===== src/rtl/queue_counter.sv =====
// queue_counter: debounced arrival/departure sensors feeding a saturating 0..7 person count plus registered teller count.
// Define QUEUE_ERR_EN to build the sticky err flag for rejected arrivals/departures; otherwise err is tied low.
module queue_counter_debounce #(
    parameter int SYNC_STAGES     = 2,
    parameter int DEBOUNCE_CYCLES = 4
) (
    input  logic clk,
    input  logic rst,
    input  logic din,
    output logic ev
);
    typedef enum logic [1:0] {LOW, CONF_HIGH, HIGH, CONF_LOW} state_t;
    localparam logic [4:0] DC = 5'(DEBOUNCE_CYCLES);
    state_t state_q, state_d;
    logic [SYNC_STAGES-1:0] sync_q, sync_d;
    logic [3:0] cnt_q, cnt_d;
    logic ev_q, ev_d, s, done;
    always_comb begin
        sync_d  = {sync_q[SYNC_STAGES-2:0], din};
        s       = sync_q[SYNC_STAGES-1];
        // the sample taken on this edge would be the DEBOUNCE_CYCLES-th stable one
        done    = ({1'b0, cnt_q} + 5'd1) >= DC;
        state_d = state_q;
        cnt_d   = cnt_q;
        ev_d    = 1'b0;
        case (state_q)
            LOW: if (s) begin
                state_d = CONF_HIGH;
                cnt_d   = 4'd1;
            end
            CONF_HIGH: if (!s) begin
                state_d = LOW;
                cnt_d   = '0;
            end else if (done) begin
                state_d = HIGH;
                cnt_d   = '0;
                ev_d    = 1'b1;
            end else cnt_d = cnt_q + 4'd1;
            HIGH: if (!s) begin
                state_d = CONF_LOW;
                cnt_d   = 4'd1;
            end
            default: if (s) begin
                state_d = HIGH;
                cnt_d   = '0;
            end else if (done) begin
                state_d = LOW;
                cnt_d   = '0;
            end else cnt_d = cnt_q + 4'd1;
        endcase
    end
    always_ff @(posedge clk or posedge rst) begin
        if (rst) begin
            state_q <= LOW;
            sync_q  <= '0;
            cnt_q   <= '0;
            ev_q    <= 1'b0;
        end else begin
            state_q <= state_d;
            sync_q  <= sync_d;
            cnt_q   <= cnt_d;
            ev_q    <= ev_d;
        end
    end
    assign ev = ev_q;
endmodule

module queue_counter #(
    parameter int SYNC_STAGES     = 2,
    parameter int DEBOUNCE_CYCLES = 4
) (
    input  logic       clk,
    input  logic       rst,
    input  logic       sensorBack,
    input  logic       sensorFront,
    input  logic [1:0] tellerSel,
    output logic [2:0] pCount,
    output logic [1:0] tCount,
    output logic       full,
    output logic       empty,
    output logic       update,
    output logic       err
);
    logic arr, dep;
    logic [1:0] ts1_q, ts1_d, ts2_q, ts2_d, t_q, t_d;
    logic [2:0] p_q, p_d;
    logic full_q, full_d, empty_q, empty_d, chg_q, chg_d, upd_q, upd_d;

    queue_counter_debounce #(.SYNC_STAGES(SYNC_STAGES), .DEBOUNCE_CYCLES(DEBOUNCE_CYCLES)) u_back (
        .clk(clk), .rst(rst), .din(sensorBack), .ev(arr)
    );
    queue_counter_debounce #(.SYNC_STAGES(SYNC_STAGES), .DEBOUNCE_CYCLES(DEBOUNCE_CYCLES)) u_front (
        .clk(clk), .rst(rst), .din(sensorFront), .ev(dep)
    );

    always_comb begin
        ts1_d   = tellerSel;
        ts2_d   = ts1_q;
        t_d     = (ts2_q != 2'd0) ? ts2_q : t_q;
        // simultaneous arrival and departure cancel out
        p_d     = (arr && !dep && p_q != 3'd7) ? p_q + 3'd1 :
                  (dep && !arr && p_q != 3'd0) ? p_q - 3'd1 : p_q;
        full_d  = p_d == 3'd7;
        empty_d = p_d == 3'd0;
        chg_d   = (p_d != p_q) || (t_d != t_q);
        upd_d   = chg_q;
    end

    always_ff @(posedge clk or posedge rst) begin
        if (rst) begin
            ts1_q   <= '0;
            ts2_q   <= '0;
            t_q     <= 2'd1;
            p_q     <= '0;
            full_q  <= 1'b0;
            empty_q <= 1'b1;
            chg_q   <= 1'b0;
            upd_q   <= 1'b0;
        end else begin
            ts1_q   <= ts1_d;
            ts2_q   <= ts2_d;
            t_q     <= t_d;
            p_q     <= p_d;
            full_q  <= full_d;
            empty_q <= empty_d;
            chg_q   <= chg_d;
            upd_q   <= upd_d;
        end
    end

`ifdef QUEUE_ERR_EN
    logic err_q, err_d;
    always_comb err_d = err_q || ((arr ^ dep) && (arr ? p_q == 3'd7 : p_q == 3'd0));
    always_ff @(posedge clk or posedge rst) begin
        if (rst) err_q <= 1'b0;
        else     err_q <= err_d;
    end
    assign err = err_q;
`else
    assign err = 1'b0;
`endif

    assign pCount = p_q;
    assign tCount = t_q;
    assign full   = full_q;
    assign empty  = empty_q;
    assign update = upd_q;
endmodule


===== config.mk =====
export PLATFORM = ihp-sg13g2
export DESIGN_NAME = queue_counter
export DESIGN_NICKNAME = d
export VERILOG_FILES = /design/src/rtl/queue_counter.sv
export SDC_FILE = /design/constraint.sdc
export NUM_CORES = 1
export LEC_CHECK = 0
export BUFFER_PORTS_ARGS = -buffer_cell sg13g2_buf_2
export CAP_MARGIN = 20
export CORE_MARGIN = 20
export CORE_UTILIZATION = 35
export CTS_CLUSTER_DIAMETER = 150
export DETAILED_ROUTE_END_ITERATION = 12
export SYNTH_ARGS = -nofsm -noshare
export SYNTH_HDL_FRONTEND = slang
export SYNTH_SLANG_ARGS = --single-unit

===== constraint.sdc =====
create_clock -name clk -period 1.8 [get_ports clk]
set_clock_uncertainty 0.1 [all_clocks]
set_input_delay 0.18 -clock clk [delete_from_list [all_inputs] [get_ports clk]]
set_output_delay 0.18 -clock clk [all_outputs]
set_load 0.005 [all_outputs]

# == After elaboration in Yosys (flattened, before gate mapping) ==
# Cells that the tools add are included.
# classes
n_addsub,6
multipliers,0
div,0
order_cmp,2
eq_ne,14
shifts,0
n_mux,35
bitwise,0
reduce_logical,18
# op_table
cell,count
$mux 4,10
$mux 2,13
$pmux 4 s3,2
$pmux 2 s3,2
$add 4x1->5 const B,2
$ge 5x3->1 const B,2
$ne 3x3->1 const B,3
$add 4x1->4 const B,2
$reduce_and 4->1,2
$reduce_bool 4->1,2
$mux 1,6
$mux 3,2
$eq 2x1->1 const B,2
$eq 2x2->1 const B,2
$logic_and 1x1->1,4
$logic_not 2->1,2
$ne 2x1->1 const B,2
$ne 2x2->1 const B,2
$reduce_and 2->1,2
$add 3x1->3 const B,1
$eq 3x3->1 const B,1
$logic_not 3->1,1
$ne 3x3->1,1
$reduce_bool 3->1,1
5 further kinds,6
# totals
ff_bits,31
latchBits,0
ram_bits,0
romBits,0
input_bits,6
output_inout_bits,9
word_cells,91
mem_count,0

# == Longest topological paths before layout ==
# Gate-level depths: netlist (run 1).
# logic_depth
word_depth,7
ltp_mapped,4

# == Hierarchy ==
# A second synthesis (run 1) with hierarchy kept.
# hier_totals
hier_cells,99
hier_area_um2,1975.8
# by_module_without_submodules
mod,n_inst,cells_per_inst,area_each_um2,seq_area_each_um2
queue_counter,1,55,1014.1,636.9
queue_counter_debounce,2,22,480.8,342.9

# == Worst setup path before layout (run 1) ==
# OpenSTA, ideal clock, no wires.
# synth_timing
kind,register -> register
from,"reg u_back.ev_q, in the netlist u_back.ev"
to,"reg empty_q, in the netlist empty"
t_arrival_ns,0.720
t_required_ns,1.579
setup_slack_ns,0.858
stages_incl_launch_ff,5
period_less_slack_ns,0.942
cell_sequence,dfrbpq_1 > nand3b_1 > a221oi_1 > o21ai_1 > or3_1
# synth_between
elab_chain_cells,6
elab_cells_between_ends,8
classes_between,mux: 2; reduce/logical: 6
# synth_lines
element,line_no,text
from (decl),17,"logic ev_q, ev_d, s, done;"
from (signal assigned),62,ev_q <= ev_d;
$logic_not 1->1,102,(dep && !arr && p_q != 3'd0) ? p_q - 3'd1 : p_q;
$logic_and 1x1->1 (2 in a row),102,
$mux 3,102,
$mux 3 (*),101,p_d = (arr && !dep && p_q != 3'd7) ? p_q + 3'd1 :
net p_d[1],86,"logic [2:0] p_q, p_d;"
$logic_not 3->1 (*),104,empty_d = p_d == 3'd0;
to (signal assigned),125,empty_q <= empty_d;
to (decl),87,"logic full_q, full_d, empty_q, empty_d, chg_q, chg_d, upd_q, upd_d;"
# The timed path passes the listed nets; every way through them passes the cells marked *.
# A chain may end at the register's enable or synchronous reset.

# == Final worst setup path (run 1) ==
# Ends and elaborated chain as after synthesis.

==> results.sh, run 1 <==
export IMPL_drt_pre_antenna_iters=4
export IMPL_synth_ff_type="sg13g2_dfrbpq_1"
export IMPL_postSynthCellCount=95
export IMPL_hold_path_class="reg -> reg"
export IMPL_cts_hold_fix_buffers=4
export IMPL_internal_power_mw=1.21
export IMPL_maxCapViolations=0
export IMPL_fp_dieH_um=115
export IMPL_detailroute_via_count=703
export IMPL_fp_coreArea_um2=5340
export IMPL_drt_drc_violations_left=0
export IMPL_power_switching_mw=0.308
export IMPL_layout_worst_path_cycle_share_pct=60.8
export IMPL_drt_initial_drc_count=40
export IMPL_clock_root_buffer="sg13g2_buf_4"
export IMPL_fillerInstances=331
export IMPL_netlist_top_cells_count="sg13g2_dfrbpq_1, sg13g2_o21ai_1, sg13g2_inv_1"
export IMPL_crit_path_cell_trace="buf_1 > nand3b_1 > a221oi_1 > o21ai_1 > or3_1"
export IMPL_kind_of_start_point_of_the_critical_path="register"
export IMPL_slowest_delay_ps=180
export IMPL_detail_route_wl_per_cell_um=20.9
export IMPL_final_setup_viol_count=0
export IMPL_worstPathRequired_ps=1780
export IMPL_syn_mean_instance_area_um2=20.5
export IMPL_static_leakage_power_nw=205
export IMPL_drv_fanout=0
export IMPL_synth_largest_area_cell="sg13g2_dfrbpq_1"
export IMPL_post_synth_top_area_fraction_pct=67.9
export IMPL_post_cts_repair_setup_buffers=0
export IMPL_syn_area_um2=1950
export IMPL_cp_max_fo=8
export IMPL_insertedDiodeCount=0
export IMPL_worst_setup_hold_path_clk_slew_ps=50
export IMPL_well_tap_count=0
export IMPL_synth_fp_nets=101
export IMPL_power_share_sequential_pct=69.2
export IMPL_clock_sinks=27
export IMPL_critical_path_capture_point_type="register"
export IMPL_min_delay_worst_endpoint="u_back.sync_q[1]"
export IMPL_ys_seq_elements=27
export IMPL_relSlewSlack_pct=91.5
export IMPL_netlist_top_cells_area="sg13g2_dfrbpq_1, sg13g2_o21ai_1, sg13g2_xor2_1"
export IMPL_r2r_setup_slack_ps=700
export IMPL_initial_antenna_violation_count=0
export IMPL_first_global_vias=686
export IMPL_most_frequently_used_cell_type_in_the_post_synthesis_netlist="sg13g2_dfrbpq_1"
export IMPL_nNetsFinal=129
export IMPL_grt_pass1_wl_um=3950
export IMPL_floorplan_die_area_um2=13100
export IMPL_clockBufferDepth=2
export IMPL_rsz0062_at_grt="false"
export IMPL_cp_arrival_ps=1070
export IMPL_vdd_drop_max_v=0.00639
export IMPL_critical_path_reg2reg_endpoint="empty"
export IMPL_layout_drive_gt1_share_pct=14.8
export IMPL_crit_type="reg -> reg"
export IMPL_cts_max_level=2
export IMPL_pwr_density_cell_nw_per_um2=678
export IMPL_layout_min_cycle_time_ps=1100
export IMPL_worstMarginPinSlew_ps=212
export IMPL_io_buffers=13
export IMPL_detail_route_vias_per_cell=5.76
export IMPL_critPathTopFamily="simple AND/OR/NAND/NOR gates"
export IMPL_syn_to_final_growth_pct=14.9
export IMPL_r2r_start="u_back.ev"
export IMPL_hpwlAfterDp_um=1880
export IMPL_final_hold_violation_count=0
export IMPL_grtUsageTotal_pct=2.87
export IMPL_total_global_routing_overflow=0
export IMPL_grt_max_degree=9
export IMPL_cts_buffers=5
export IMPL_power_clock_fraction_pct=14.2
export IMPL_worst_r2r_cell_count=5
export IMPL_clkLatencyLatePin_ps=190
export IMPL_ys_types=22
export IMPL_maxClockFrequency_mhz=913
export IMPL_ff_latch_area_um2=1320
export IMPL_placementRows=19
export IMPL_hp_start="u_back.sync_q[0]"
export IMPL_fin_setup_tns_ps=0
export IMPL_post_cts_resized=0
export IMPL_power_frac_comb_pct=16.5
export IMPL_timing_hold_worst_path_depth=0
export IMPL_post_synthesis_sequential_area_ratio_pct=67.9
export IMPL_p_sw_share_pct=20.3
export IMPL_cp_num_buf_inv=1
export IMPL_drtAntennaViolNets=0
export IMPL_chipWidth_um=115
export IMPL_ios=15
export IMPL_yosysWarningCount=1
export IMPL_routability_cong=0.474
export IMPL_pnr_total_power_mw=1.52
export IMPL_multi_input_gate_area_in_the_final_layout_um2=561
export IMPL_critical_path_slowest_cell="sg13g2_dfrbpq_1"
export IMPL_initial_core_utilization_pct=36.4
export IMPL_cts_tree="done"
export IMPL_run_status="finished, final reports clean"
export IMPL_postLayoutCoreUtil_pct=41.9
export IMPL_timing_max_transition_violations_final=0
export IMPL_routed_wirelength_um=2560
## metrics by stage
step | instance area [um2] | instances | hold WS, ps | worst slack (ps)
2_1_floorplan | 1950 | 95 | 83.6 | 847
3_3_place_gp | 2090 | 112 | 84.1 | 749
3_5_place_dp | 2090 | 112 | 84.5 | 735
4_1_cts | 2240 | 122 | 98.0 | 722
5_1_grt | 2240 | 122 | 102 | 644
6_report | 2240 | 122 | 97.1 | 705
## power by group through the flow
| stage | combinational [mW] | clock [mW] | sequential (mW) |
|---|---|---|---|
| detailed placement | 0.249 | 0 | 1.06 |
| floorplan | 0.167 | 0 | 1.05 |
| global placement | 0.242 | 0 | 1.05 |
| global route | 0.288 | 0.246 | 1.06 |
| finish | 0.251 | 0.216 | 1.05 |
| CTS | 0.255 | 0.226 | 1.05 |
## cell usage in the layout, fill, tap and decap left out, types with 2 or more instances in the layout
| cell type | count |
|---|---|
| sg13g2_a21oi_1 | 5 |
| sg13g2_a22oi_1 | 3 |
| sg13g2_and2_1 | 4 |
| sg13g2_and3_1 | 2 |
| sg13g2_buf_1 | 5 |
| sg13g2_buf_2 | 13 |
| sg13g2_buf_4 | 5 |
| sg13g2_dfrbpq_1 | 27 |
| sg13g2_dlygate4sd3_1 | 4 |
| sg13g2_inv_1 | 10 |
| sg13g2_nand2_1 | 4 |
| sg13g2_nand2b_1 | 2 |
| sg13g2_nand3_1 | 5 |
| sg13g2_nor2_1 | 5 |
| sg13g2_nor2b_1 | 4 |
| sg13g2_nor3_1 | 3 |
| sg13g2_o21ai_1 | 10 |
| sg13g2_xor2_1 | 4 |
## state kept, by name, summed over array words and instances (netlist names)
name,flops
update,1
ts2_q,2
u_front.sync_q,2
empty,1
full,1
u_front.state_q,2
u_back.sync_q,2
u_front.cnt_q,2
u_front.ev,1
u_back.ev,1
u_back.cnt_q,2
ts1_q,2
chg_q,1
tCount,2
pCount,3
u_back.state_q,2
## kinds of logic after synthesis
logic type	synth area share, %
and+or+nand+nor	14.8
DFF	67.9
AOI/OAI and AO/OA	10.1
buffers and inverters	2.89
xor gates and xnor gates	2.98
muxes	0.932
other	0.373
## per-layer routing
| layer | track usage, % | share of wire, % | wire [um] | vias to the layer above |
|---|---|---|---|---|
| Metal1 | - | - | - | 394 |
| Metal2 | 7.01 | 54 | 1390 | 298 |
| Metal3 | 4.75 | 45 | 1140 | 11 |
| Metal4 | 0 | 1.1 | 29 | 0 |
| Metal5 | 0 | 0 | 0 | - |
## worst reg2reg max path, stage by stage (launching register included)
cell and delay [ps]:
sg13g2_dfrbpq_1 180, sg13g2_buf_1 140, sg13g2_nand3b_1 140, sg13g2_a221oi_1 170
sg13g2_o21ai_1 100, sg13g2_or3_1 160
## area by class of cell
class,count,area share [%]
Tie cell,1,0.324
Timing Repair Buffer,22,9.81
Sequential cell,27,59.1
Multi-Input combinational cell,57,25.1
Clock buffer,5,3.24
Inverter,9,2.19
Clock inverter,1,0.243
## how the worst max path moves through the flow
| stage | startpoint | to | slack [ps] | cells past startpoint |
|---|---|---|---|---|
| 2_1_floorplan | rst | chg_q | 850 | 1 |
| 3_3_place_gp | pCount[1] | full | 750 | 5 |
| 3_5_place_dp | u_back.ev | empty | 740 | 5 |
| 4_1_cts | u_back.ev | empty | 720 | 5 |
| 5_1_grt | pCount[1] | full | 640 | 5 |
| 6_report | u_back.ev | empty | 700 | 5 |
(Power assumes the default switching activity.)
==> run 2: changes to the inputs <==
--- a/config.mk
+++ b/config.mk
@@ -5,6 +5,7 @@
 export SDC_FILE = /design/constraint.sdc
 export NUM_CORES = 1
 export LEC_CHECK = 0
+export ABC_AREA = 1
 export BUFFER_PORTS_ARGS = -buffer_cell sg13g2_buf_2
 export CAP_MARGIN = 20
 export CORE_MARGIN = 20
==> constraint.sdc (replaced) <==
create_clock -name clk -period 0.9 [get_ports clk]
set_clock_uncertainty 0.1 [all_clocks]
set_input_delay 0.09 -clock clk [delete_from_list [all_inputs] [get_ports clk]]
set_output_delay 0.09 -clock clk [all_outputs]
set_load 0.005 [all_outputs]
==> run 2 against run 1 <==
  * The flow now finishes with violations (negative setup slack)
  * Combinational power increased by 150%
  * Die area grew 0.79%
  * Maximum frequency is 18% higher
  * Non-clock buffer count grew 8
  * Flip-flop and latch count stayed put
  * Clock power rose by 100%
  * Critical path type unchanged
==> results.sh, run 2 <==
export IMPL_most_frequently_used_cell_type_in_the_post_synthesis_netlist="sg13g2_dfrbpq_1"
export IMPL_multi_input_gate_area_in_the_final_layout_um2=508
export IMPL_placedInstanceArea_um2=2130
export IMPL_netlist_top_cells_area="sg13g2_dfrbpq_1, sg13g2_nand2_1, sg13g2_inv_1"
export IMPL_initial_core_utilization_pct=36.9
export IMPL_synth_largest_area_cell="sg13g2_dfrbpq_1"
export IMPL_hold_path_class="in -> async"
export IMPL_cts_max_level=2
export IMPL_worst_r2r_cell_count=6
export IMPL_nNetsFinal=147
export IMPL_cp_arrival_ps=900
export IMPL_fillerInstances=326
export IMPL_clock_root_buffer="sg13g2_buf_4"
export IMPL_worst_setup_hold_path_clk_slew_ps=40
export IMPL_ys_seq_elements=27
export IMPL_kind_of_start_point_of_the_critical_path="register"
export IMPL_p_sw_share_pct=21.7
export IMPL_final_setup_viol_count=1
export IMPL_floorplan_die_area_um2=13200
export IMPL_grtUsageTotal_pct=2.85
export IMPL_post_synth_top_area_fraction_pct=67.1
export IMPL_rsz0062_at_grt="true"
export IMPL_drt_drc_violations_left=0
export IMPL_run_status="complete, but fails checks"
export IMPL_crit_top_cell="sg13g2_nand2_2"
export IMPL_insertedDiodeCount=0
export IMPL_timing_max_transition_violations_final=0
export IMPL_power_share_sequential_pct=66.8
export IMPL_synth_fp_nets=111
export IMPL_routability_cong=0.482
export IMPL_worstMarginPinSlew_ps=210
export IMPL_power_frac_comb_pct=19.4
export IMPL_synth_ff_type="sg13g2_dfrbpq_1"
export IMPL_critical_path_slowest_cell="sg13g2_dfrbpq_2"
export IMPL_final_hold_violation_count=0
export IMPL_pwr_density_cell_nw_per_um2=1370
export IMPL_clockBufferDepth=2
export IMPL_vdd_drop_max_v=0.00347
export IMPL_critical_path_reg2reg_endpoint="full"
export IMPL_maxClockFrequency_mhz=1080
export IMPL_power_switching_mw=0.696
export IMPL_final_common_cell="sg13g2_dfrbpq_1"
export IMPL_syn_to_final_growth_pct=18.7
export IMPL_yosysWarningCount=1
export IMPL_critical_path_capture_point_type="register"
export IMPL_cts_buffers=5
export IMPL_ys_types=21
export IMPL_layout_drive_gt1_share_pct=27.1
export IMPL_clock_sinks=27
export IMPL_r2r_start="pCount[0]"
export IMPL_drt_initial_drc_count=29
export IMPL_worst_slack_ps=-26.1
export IMPL_hpwlAfterDp_um=1940
export IMPL_syn_area_um2=1970
export IMPL_fp_coreArea_um2=5340
export IMPL_slowest_delay_ps=230
export IMPL_relSlewSlack_pct=91.6
export IMPL_grt_pass1_wl_um=4030
export IMPL_well_tap_count=0
export IMPL_netlist_top_cells_count="sg13g2_dfrbpq_1, sg13g2_inv_1, sg13g2_nand2_1, sg13g2_nor2_1, sg13g2_o21ai_1"
export IMPL_ff_latch_area_um2=1330
export IMPL_initial_antenna_violation_count=0
export IMPL_detailroute_via_count=743
export IMPL_first_global_vias=710
export IMPL_syn_mean_instance_area_um2=18.8
export IMPL_post_synthesis_sequential_area_ratio_pct=67.1
export IMPL_ios=15
export IMPL_total_global_routing_overflow=0
export IMPL_power_clock_fraction_pct=13.7
export IMPL_crit_path_cell_trace="nand2_2 > o21ai_1 > nand2_2 > nand2_2 > nand2_1 > nor2_1"
export IMPL_grt_max_degree=9
export IMPL_detail_route_vias_per_cell=5.31
export IMPL_static_leakage_power_nw=199
export IMPL_final_design_area_no_fill_um2=2340
export IMPL_internal_power_mw=2.52
export IMPL_critPathTopFamily="simple AND/OR/NAND/NOR gates"
export IMPL_drtAntennaViolNets=0
export IMPL_clkLatencyLatePin_ps=190
export IMPL_drv_fanout=0
export IMPL_cts_tree="done"
export IMPL_drt_pre_antenna_iters=4
export IMPL_worstPathRequired_ps=870
export IMPL_layout_worst_path_cycle_share_pct=103
export IMPL_cp_max_fo=6
export IMPL_placementRows=19
export IMPL_layout_min_cycle_time_ps=926
export IMPL_routed_wirelength_um=2610
export IMPL_maxCapViolations=0
export IMPL_postLayoutCoreUtil_pct=43.8
export IMPL_detail_route_wl_per_cell_um=18.6
export IMPL_crit_type="reg -> reg"
export IMPL_final_cell_mix="sg13g2_dfrbpq_1, sg13g2_inv_1, sg13g2_buf_2, sg13g2_nand2_1, sg13g2_buf_1"
export IMPL_postSynthCellCount=105
export IMPL_io_buffers=13
export IMPL_failed_checks="negative setup slack"
export IMPL_largest_register_ff_count=3
export IMPL_cp_num_buf_inv=0
export IMPL_fp_dieH_um=115
export IMPL_chipWidth_um=115
export IMPL_r2r_setup_slack_ps=-30
==> run 2: area by class of cell <==
cell class	count	area share, %
clock inverter	1	0.233
tie	1	0.310
clock buffer	5	3.10
timing repair buffer	30	11.9
sequential	27	56.9
inverter	21	5.74
multi-input combinational	55	21.7
==> run 2: kinds of logic after synthesis <==
| family | Yosys count | share of synthesized area (%) |
|---|---|---|
| simple gates | 37 | 15.8 |
| flops | 27 | 67.1 |
| buf+inv | 22 | 7.18 |
| compound gates | 15 | 7.27 |
| xor+xnor | 3 | 2.21 |
| other cells | 1 | 0.368 |
==> run 2: worst max-delay path by stage <==
stage               startpoint  endpoint  cells after the start
finish               pCount[0]      full                      6
global route         pCount[0]      full                      6
CTS                  pCount[0]      full                      5
detailed placement   pCount[0]      full                      5
global placement     pCount[0]      full                      6
floorplan                  rst     chg_q                      1
==> run 2: repair_timing <==
action	4_1_cts	5_1_grt
hold buffers	4	0
setup buffers	0	7
endpoints found under the hold margin	4	0
gates resized for setup	2	5
setup endpoints to repair	4	6
pin swaps	1	9
==> run 2: metal layers <==
layer   GRT usage, %  vias to the layer above  routed length, um
Metal3          4.26                        8               1030
Metal1             -                      415                  -
Metal2          7.57                      320               1550
Metal4             0                        0                 29
Metal5             0                        -                  0
==> run 2: metrics by stage <==
stage               hold WS (ps)  std cells  setup TNS [ps]  power [mW]  setup slack [ps]
floorplan                   22.2        105               0        2.51              37.2
global placement            80.8        123               0        2.67              19.5
detailed placement          81.1        123           -72.1        2.71             -32.8
CTS                         86.5        133         -0.0299        3.17           -0.0299
global route                94.6        140            -222        3.37             -82.2
finish                      80.6        140           -26.1        3.21             -26.1
==> run 2: power groups by stage <==
stage | Clock, mW | Sequential [mW] | Combinational (mW)
2_1_floorplan | 0 | 2.13 | 0.383
3_3_place_gp | 0 | 2.14 | 0.534
3_5_place_dp | 0 | 2.15 | 0.559
4_1_cts | 0.457 | 2.14 | 0.573
5_1_grt | 0.494 | 2.17 | 0.707
6_report | 0.442 | 2.15 | 0.624
==> run 2: worst reg2reg max path: cells and delay by family, from the launching register on <==
| family | cells | stage delay [ps] |
|---|---|---|
| AOI/OAI and AO/OA | 1 | 170 |
| DFF | 1 | 230 |
| and+or+nand+nor | 5 | 310 |
==> run 3: changes to the inputs <==
--- a/config.mk
+++ b/config.mk
@@ -12,6 +12,8 @@
 export CORE_UTILIZATION = 35
 export CTS_CLUSTER_DIAMETER = 150
 export DETAILED_ROUTE_END_ITERATION = 12
+export SKIP_LAST_GASP = 1
 export SYNTH_ARGS = -nofsm -noshare
 export SYNTH_HDL_FRONTEND = slang
 export SYNTH_SLANG_ARGS = --single-unit
+export TNS_END_PERCENT = 20
==> run 3 against run 2 <==
  * The flow still finishes with violations (negative setup slack)
  * Power down 0.52%
  * Clock-buffer cell count unchanged
  * Wire length down 0.27%
  * Maximum frequency down 0.14%
  * Design area down 1.2%
  * Sequential share of layout area up 0.59 points
  * Worst setup slack worse by 1.3 ps
  * Die area unchanged
  * Flip-flop and latch count unchanged
  * Largest cell class unchanged
  * Register-to-register slack about the same
==> results.sh, run 3 (same netlist as run 2, synthesis figures left out) <==
export IMPL_well_tap_count=0
export IMPL_worstMarginPinSlew_ps=210
export IMPL_drtAntennaViolNets=0
export IMPL_drv_fanout=0
export IMPL_wl_metal3_um=1040
export IMPL_worst_r2r_cell_count=6
export IMPL_drt_initial_drc_count=28
export IMPL_fillerInstances=333
export IMPL_finalHoldWorstSlack_ps=81.0
export IMPL_grt_pass1_wl_um=4030
export IMPL_layout_worst_path_cycle_share_pct=103
export IMPL_drt_pre_antenna_iters=4
export IMPL_static_leakage_power_nw=200
export IMPL_final_setup_viol_count=1
export IMPL_syn_to_final_growth_pct=17.3
export IMPL_chipWidth_um=115
export IMPL_cp_arrival_ps=900
export IMPL_fin_setup_tns_ps=-27.4
export IMPL_initial_core_utilization_pct=36.9
export IMPL_run_status="complete, but fails checks"
export IMPL_critical_path_capture_point_type="register"
export IMPL_layout_drive_gt1_share_pct=26.3
export IMPL_worst_slack_ps=-27.4
export IMPL_rsz0062_at_grt="true"
export IMPL_cp_max_fo=6
export IMPL_maxClockFrequency_mhz=1080
export IMPL_relSlewSlack_pct=91.6
export IMPL_insertedDiodeCount=0
export IMPL_cts_max_level=2
export IMPL_timing_max_transition_violations_final=0
export IMPL_layout_min_cycle_time_ps=927
export IMPL_worst_setup_hold_path_clk_slew_ps=50
export IMPL_cts_tree="done"
export IMPL_vdd_drop_max_v=0.00346
export IMPL_dp_cells=123
export IMPL_placementRows=19
export IMPL_final_cell_count_no_fill=137
export IMPL_clockBufferDepth=2
export IMPL_clkLatencyLatePin_ps=190
export IMPL_total_global_routing_overflow=0
export IMPL_routed_wl_metal4_um=23
export IMPL_worstPathRequired_ps=870
export IMPL_detail_route_vias_per_cell=5.32
export IMPL_routed_wirelength_um=2600
export IMPL_final_cell_mix="sg13g2_dfrbpq_1, sg13g2_inv_1, sg13g2_nand2_1, sg13g2_buf_2, sg13g2_nor2_1"
export IMPL_final_hold_violation_count=0
export IMPL_grt_max_degree=9
export IMPL_hold_path_class="in -> async"
export IMPL_drt_drc_violations_left=0
export IMPL_crit_type="reg -> reg"
export IMPL_maxCapViolations=0
export IMPL_wl_metal2_um=1540
export IMPL_pnr_total_power_mw=3.20
export IMPL_io_buffers=13
export IMPL_pwr_density_cell_nw_per_um2=1380
export IMPL_kind_of_start_point_of_the_critical_path="register"
export IMPL_largest_register_ff_count=3
export IMPL_routability_cong=0.482
export IMPL_fp_dieH_um=115
export IMPL_fp_coreArea_um2=5340
export IMPL_clock_sinks=27
export IMPL_initial_antenna_violation_count=0
export IMPL_final_common_cell="sg13g2_dfrbpq_1"
export IMPL_hpwlAfterDp_um=1940
export IMPL_first_global_vias=710
export IMPL_ios=15
export IMPL_grtUsageTotal_pct=2.85
export IMPL_clock_root_buffer="sg13g2_buf_4"
export IMPL_detailroute_via_count=729
export IMPL_floorplan_die_area_um2=13200
export IMPL_failed_checks="negative setup slack"
export IMPL_cts_buffers=5
export IMPL_nNetsFinal=144
export IMPL_detail_route_wl_per_cell_um=19.0
-- run 3: timing repair --
item / 4_1_cts / 5_1_grt
resized for setup: 2 / 3
setup endpoints to repair: 4 / 6
endpoints found under the hold margin: 4 / 0
hold buffers: 4 / 0
cloned: 0 / 0
setup buffers: 0 / 4
pin swaps: 1 / 6
-- run 3: stage by stage --
stage	setup WS, ps	cell area [um2]	utilization [%]
floorplan	37.2	1970	-
global placement	19.5	2130	39.8
detailed placement	-32.8	2130	39.8
CTS	-0.0299	2270	42.5
global route	-82.9	2310	43.3
finish	-27.4	2310	43.3
-- run 3: final timing paths --
check / start / end / slack [ps]
max in group asynchronous: rst / u_front.cnt_q[0] / 340
min reg2reg: ts1_q[0] / ts2_q[0] / 100
min: rst / tCount[0] / 80
max reg2reg: pCount[0] / full / -30
max: pCount[0] / full / -30
min in group clk: ts1_q[0] / ts2_q[0] / 100
-- run 3: cell type report --
cell class                      count  area (um2)  share of cell area [%]
Clock buffer                        5        72.6                    3.14
Clock inverter                      1        5.44                   0.235
Inverter                           21         134                    5.81
Multi-Input combinational cell     55         504                    21.8
Sequential cell                    27        1330                    57.5
Tie cell                            1        7.26                   0.314
Timing Repair Buffer               27         258                    11.1
-- run 3: power breakdown --
part           internal (mW)  switching [mW]
clock network          0.209           0.235
logic                  0.283           0.327
registers               2.01           0.132
total                   2.50           0.694
-- run 3: routing by layer --
metal | track usage, % | up-vias | part of all wire [%]
Metal2 | 7.57 | 311 | 59
Metal4 | 0 | 0 | 0.88
Metal5 | 0 | - | 0
Metal3 | 4.26 | 8 | 40
Metal1 | - | 410 | -
-- run 3: worst max-delay path: stages (launching register included) --
cell and delay, ps:
sg13g2_dfrbpq_2 230, sg13g2_nand2_2 60, sg13g2_o21ai_1 170, sg13g2_nand2_2 100
sg13g2_nand2_2 50, sg13g2_nand2_1 50, sg13g2_nor2_1 50
